## src/rtl/systolic_nxn_ws.sv

```systemverilog
// rtl/systolic_nxn_ws.sv - N x N weight-stationary systolic matrix-vector engine
// Define SYSTOLIC_SIGNED_EN for two's-complement operands; otherwise operands are unsigned.
module systolic_nxn_ws #(
  parameter int N  = 3,
  parameter int DW = 8,
  parameter int AW = 20
) (
  input  logic                  clk,
  input  logic                  rst,
  input  logic                  w_valid,
  input  logic [$clog2(N)-1:0]  w_row,
  input  logic [N*DW-1:0]       w_data,
  input  logic                  w_last,
  input  logic                  start,
  input  logic                  a_valid,
  input  logic [N*DW-1:0]       a_data,
  input  logic                  a_last,
  output logic                  a_ready,
  output logic                  c_valid,
  output logic [N*AW-1:0]       c_data,
  output logic                  c_last,
  output logic                  busy
);
  localparam int L  = 2 * N;
  localparam int CW = $clog2(L);

  typedef enum logic [1:0] {IDLE, LOAD, RUN, DRAIN} state_t;
  state_t state, state_nxt;

  logic [CW-1:0]                 drain_cnt;
  logic                          accept;
  logic                          w_we;
  logic [L-1:0]                  tag_v;
  logic [L-1:0]                  tag_l;
  logic [N-1:0][N-1:0][DW-1:0]   wgt;
  logic [N-1:0][N-1:0][DW-1:0]   a_h;
  logic [N:0][N-1:0][AW-1:0]     p_v;
  logic [N-1:0][AW-1:0]          col_out;

  assign accept = a_valid && (state == RUN);
  assign w_we   = w_valid && (state == IDLE || state == LOAD) && (32'(w_row) < 32'(N));

  always_ff @(posedge clk) begin
    if (rst) state <= IDLE;
    else     state <= state_nxt;
  end

  always_comb begin
    state_nxt = state;
    case (state)
      IDLE:  if (w_valid) state_nxt = LOAD;
             else if (start) state_nxt = RUN;
      LOAD:  if (w_valid && w_last) state_nxt = RUN;
      RUN:   if (accept && a_last) state_nxt = DRAIN;
      DRAIN: if (drain_cnt == CW'(L - 1)) state_nxt = IDLE;
      default: state_nxt = IDLE;
    endcase
  end

  always_comb begin
    a_ready = (state == RUN);
    busy    = (state != IDLE);
  end

  always_ff @(posedge clk) begin
    if (rst || state != DRAIN) drain_cnt <= '0;
    else                       drain_cnt <= drain_cnt + 1'b1;
  end

  // Out-of-range rows are dropped; unwritten rows keep their previous weights.
  always_ff @(posedge clk) begin
    if (rst)       wgt        <= '0;
    else if (w_we) wgt[w_row] <= w_data;
  end

  always_ff @(posedge clk) begin
    if (rst) begin
      tag_v   <= '0;
      tag_l   <= '0;
      c_valid <= 1'b0;
      c_last  <= 1'b0;
      c_data  <= '0;
    end else begin
      tag_v   <= {tag_v[L-2:0], accept};
      tag_l   <= {tag_l[L-2:0], accept && a_last};
      c_valid <= tag_v[L-1];
      c_last  <= tag_l[L-1];
      if (tag_v[L-1]) c_data <= col_out;
    end
  end

  // Row k sees a[k] after the shared input register plus k skew stages.
  for (genvar k = 0; k < N; k++) begin : g_skew
    logic [DW-1:0] sk [0:k];
    always_ff @(posedge clk) begin
      sk[0] <= a_data[k*DW +: DW];
      for (int d = 1; d <= k; d++) sk[d] <= sk[d-1];
    end
    assign a_h[k][0] = sk[k];
  end

  for (genvar j = 0; j < N; j++) begin : g_top
    assign p_v[0][j] = '0;
  end

  for (genvar k = 0; k < N; k++) begin : g_row
    for (genvar j = 0; j < N; j++) begin : g_col
      logic [2*DW-1:0] prod;
      logic [AW-1:0]   prod_ext;
      logic [AW-1:0]   psum_q;
`ifdef SYSTOLIC_SIGNED_EN
      assign prod     = {{DW{a_h[k][j][DW-1]}}, a_h[k][j]} * {{DW{wgt[k][j][DW-1]}}, wgt[k][j]};
      assign prod_ext = {{(AW-2*DW){prod[2*DW-1]}}, prod};
`else
      assign prod     = {{DW{1'b0}}, a_h[k][j]} * {{DW{1'b0}}, wgt[k][j]};
      assign prod_ext = {{(AW-2*DW){1'b0}}, prod};
`endif
      always_ff @(posedge clk) psum_q <= p_v[k][j] + prod_ext;
      assign p_v[k+1][j] = psum_q;

      if (j < N - 1) begin : g_fwd
        logic [DW-1:0] a_q;
        always_ff @(posedge clk) a_q <= a_h[k][j];
        assign a_h[k][j+1] = a_q;
      end
    end
  end

  // Column j leaves the array j cycles late; pad it so all columns align.
  for (genvar j = 0; j < N; j++) begin : g_desk
    if (j == N - 1) begin : g_pass
      assign col_out[j] = p_v[N][j];
    end else begin : g_dly
      logic [AW-1:0] dq [0:N-2-j];
      always_ff @(posedge clk) begin
        dq[0] <= p_v[N][j];
        for (int d = 1; d <= N - 2 - j; d++) dq[d] <= dq[d-1];
      end
      assign col_out[j] = dq[N-2-j];
    end
  end
endmodule

```

## config.mk

```make
export PLATFORM = ihp-sg13g2
export DESIGN_NAME = systolic_nxn_ws
export DESIGN_NICKNAME = d
export VERILOG_FILES = /design/src/rtl/systolic_nxn_ws.sv
export SDC_FILE = /design/constraint.sdc
export NUM_CORES = 2
export LEC_CHECK = 0
export ABC_AREA = 1
export BUFFER_PORTS_ARGS = -buffer_cell sg13g2_buf_2
export CAP_MARGIN = 25
export CORE_AREA = 24 24 307 451
export CTS_CLUSTER_SIZE = 5
export DETAILED_ROUTE_END_ITERATION = 16
export DIE_AREA = 0 0 331 475
export GPL_TIMING_DRIVEN = 0
export PLACE_DENSITY = 0.8
export SYNTH_ARGS = -nofsm -noshare
export SYNTH_HDL_FRONTEND = slang
export SYNTH_SLANG_ARGS = --single-unit
```

## constraint.sdc

```tcl
create_clock -name clk -period 5.4 [get_ports clk]
set_clock_uncertainty 0.15 [all_clocks]
set_input_delay 0.54 -clock clk [delete_from_list [all_inputs] [get_ports clk]]
set_output_delay 0.54 -clock clk [all_outputs]
set_load 0.02 [all_outputs]
```

==> impl_results.md <==
* CP arrival at 3.01 ns
* Final Hold Viols at 0
* Crit-path max FO at 8
* Setup bufs post-CTS at 0
* Xor and xnor area share after synthesis at 21.7%
* Chip width at 331 um
* Post-synthesis cell type count at 33
* Crit path capture: g_row[1].g_col[1].psum_q[16]
* DIE HEIGHT at 475 um
* Tap cells at 0
* Final Slew Violations at 0
* Top cell type's share of synthesized area at 33.5%
* Multi-input logic area at 37300 sq um
* Vias in the first global route at 28700
* Share of post-route cells with drive strength above 1 at 9.39%
* Core Util, Final at 63.3%
* Placeable Area at 120000 sq um
* GRT overflow at 0
* Critical Setup Path Class: register to register
* WL final at 109000 um
* Cell Area, Synth at 65600 sq um
* Finish-stage setup viols at 0
* CP Capture Type: register
* Max_cap viols at 0
* CP Launch Point: wgt[32]
* Initial antenna violation count at 1
* Top-count cell post-synth: nand2_1
* Largest net degree at the start of global routing at 17
* Final instance area at 75700 sq um
* Ant. Diodes at 0
* CTS Root Cell: buf_16
* Post-synth top area cell: dfrbpq_1
* Placed Area at 70600 sq um
* DR pass1 iterations at 5
* Num CTS Buffers at 107
* Dpl cells at 5639
* Final ANT Viol Nets at 0
* Final Non-Filler Cells at 5753
* Largest family of logic cells by synthesized area: simple AND/OR/NAND/NOR gates
* Peak VDD IR at 12100 uV
* # IOs at 121
* Worst r2r src: wgt[32]
* Critical Path RT at 5.45 ns
* Mean Syn Cell Area at 13.2 sq um
* Post-synth top cells: nand2_1 (934), inv_1 (588), xnor2_1 (564)
* Starting Density at 54.8%
* Status: complete, but fails checks
* Compound-gate portion of the synthesized area at 11.1%
* Worst Hold Class: register to register
* Post-route clock period utilization at 54.8%
* H-tree Lvls at 4
* Register area at 21900 sq um
* Failing checks: fanout limit
* Nets at 5805
* Pwr/cell area at 170 nW/um^2
* Pins over their fanout limit at 1
* DPL Wire Length at 90200 um
* Global-route wire length before repair at 174000 um
* Setup_tns at 0 ns
* Post-synthesis simple-gate area fraction at 24.1%
* Slew @ Worst Pin at 0.396 ns
* RSZ-0062 raised after global routing: no
* Clock latency on the worst-skew pair at 0.34 ns
* Reg-to-reg endpoint: g_row[1].g_col[1].psum_q[16]
* Gp weighted congestion at 0.496
* Syn Inst Count at 4978
* FF-to-FF path depth at 25
* Wire per inst at 18.9 um
* Die footprint at 157000 sq um
* Port bufs at 113
* Vias per std cell at 5.23
* DR DRC count at 0
* R2r setup slk at 2.44 ns
* Multiplexer share of the synthesized area at 0%
* Clock Sinks at 448
* Sequential fraction of the synthesis area at 33.5%
* Post-CTS resize count at 0
* Fin crit period at 2.96 ns
* # rows at 112
* Via count at 30100
* Clock tree buffer depth at 3
* Startpoint types: register
* Worst-path clk slew at 0.02 ns
* Synth Register Bits at 448
* CTS tree: done
* Normalized max-slew margin at 84.2%
* Synth warn at 3
* DR iter-0 viols at 1535
* FMAX at 338 MHz
* Filler Cells Inserted at 6317
* # hold bufs at CTS at 0
* Synth-to-Final Area Change at 15.4%
* Ys flop type: dfrbpq_1
* Top area cells in the synthesized netlist: dfrbpq_1 (33%), xnor2_1 (12%), nand2_1 (10%)
* Leak at 3190 nW
* Gr usage total at 9.08%
[worst min-delay path by stage]
stage                                  from                        end  slack, ns  cells after the start
6_report        g_row[2].g_col[0].psum_q[0]   g_desk[0].g_dly.dq[0][0]       0.03                      0
5_1_grt                  g_skew[2].sk[0][3]        g_skew[2].sk[0][11]       0.02                      0
4_1_cts                  g_skew[2].sk[0][3]        g_skew[2].sk[0][11]       0.02                      0
3_5_place_dp   g_row[2].g_col[1].psum_q[14]  g_desk[1].g_dly.dq[0][14]       0.03                      0
3_3_place_gp             g_skew[1].sk[0][4]        g_skew[1].sk[0][12]       0.03                      0
2_1_floorplan   g_row[2].g_col[0].psum_q[0]   g_desk[0].g_dly.dq[0][0]       0.03                      0
[power breakdown]
group | switching [W] | internal (W)
Combinational | 0.00172 | 0.00146
Clock | 0.00121 | 0.00303
Sequential | 0.000143 | 0.00531
[cell usage in the layout (no fill, tap or decap)]
cell type	count
and3_1	7
inv_1	588
nor2b_1	165
nor2_1	391
inv_2	4
buf_4	60
nand2b_2	6
nand2b_1	125
xor2_1	419
xnor2_1	564
nand2_1	934
and2_1	44
a22oi_1	53
nand3b_1	14
a21oi_1	393
buf_16	115
tiehi	448
a21oi_2	7
a21o_1	48
tielo	6
nand4_1	2
nand3_1	107
nor2b_2	2
buf_8	54
a221oi_1	4
nor3_1	11
buf_1	167
dfrbpq_1	448
o21ai_1	260
nand2_2	136
nor2_2	4
buf_2	152
or2_1	15
[worst max-delay path, cell delays in order, from the launching register on]
cell,delay [ns]
dfrbpq_1,0.17
buf_4,0.09
buf_1,0.18
nand2_1,0.15
o21ai_1,0.14
xor2_1,0.18
xnor2_1,0.14
nand2b_1,0.11
nand3_1,0.07
buf_2,0.10
nand3b_1,0.07
nand2_1,0.09
nor2_1,0.15
a21oi_2,0.11
o21ai_1,0.14
nand2_1,0.07
nand2_1,0.07
nand2_2,0.06
nand3_1,0.06
and2_1,0.12
nand2_2,0.06
nand2_2,0.04
nand3_1,0.09
nand2_1,0.06
nand2_2,0.06
o21ai_1,0.09
[stage by stage]
step	total power [W]	setup WS [ns]	hold WS, ns
after floorplan	0.00817	2.91	0.0336
after global placement	0.00851	2.59	0.0337
after detailed placement	0.00866	2.44	0.0342
after CTS	0.0129	2.44	0.0208
after global routing	0.0135	2.13	0.0216
final	0.0129	2.44	0.0323
[final cells by class]
class	count	share of cell area (%)
multi-input cells	3711	49.3
repair buffers	209	2.27
clock inverters	1	0.00958
clock buffers	113	6.77
flip-flops and latches	448	29.0
tie cells	454	4.35
plain buffers	226	4.10
inverters	591	4.25
[kinds of logic (layout without fill, tap and decap cells)]
group                  after synthesis  after routing
AO/OA/AOI/OAI                      765            765
AND/OR/NAND/NOR                   1963           1963
other                                2            454
buffers and inverters              817           1140
XOR/XNOR                           983            983
flip-flops                         448            448
[layer usage]
layer | GRT usage (%) | wire length, um | vias to the layer above
Metal3 | 12.4 | 39600 | 810
Metal2 | 24.5 | 61900 | 12500
Metal5 | 0 | 63 | -
Metal4 | 0.772 | 7100 | 9
Metal1 | - | - | 16800
[registers in the layout, indices dropped and copies added (netlist names), 2 cells and up]
register / flops
c_data: 54
drain_cnt: 3
g_desk.g_dly.dq: 54
g_row.g_col.g_fwd.a_q: 48
g_row.g_col.psum_q: 153
g_skew.sk: 48
state: 2
tag_l: 6
tag_v: 6
wgt: 72
Note: power is estimated with default switching activity, not from simulation.
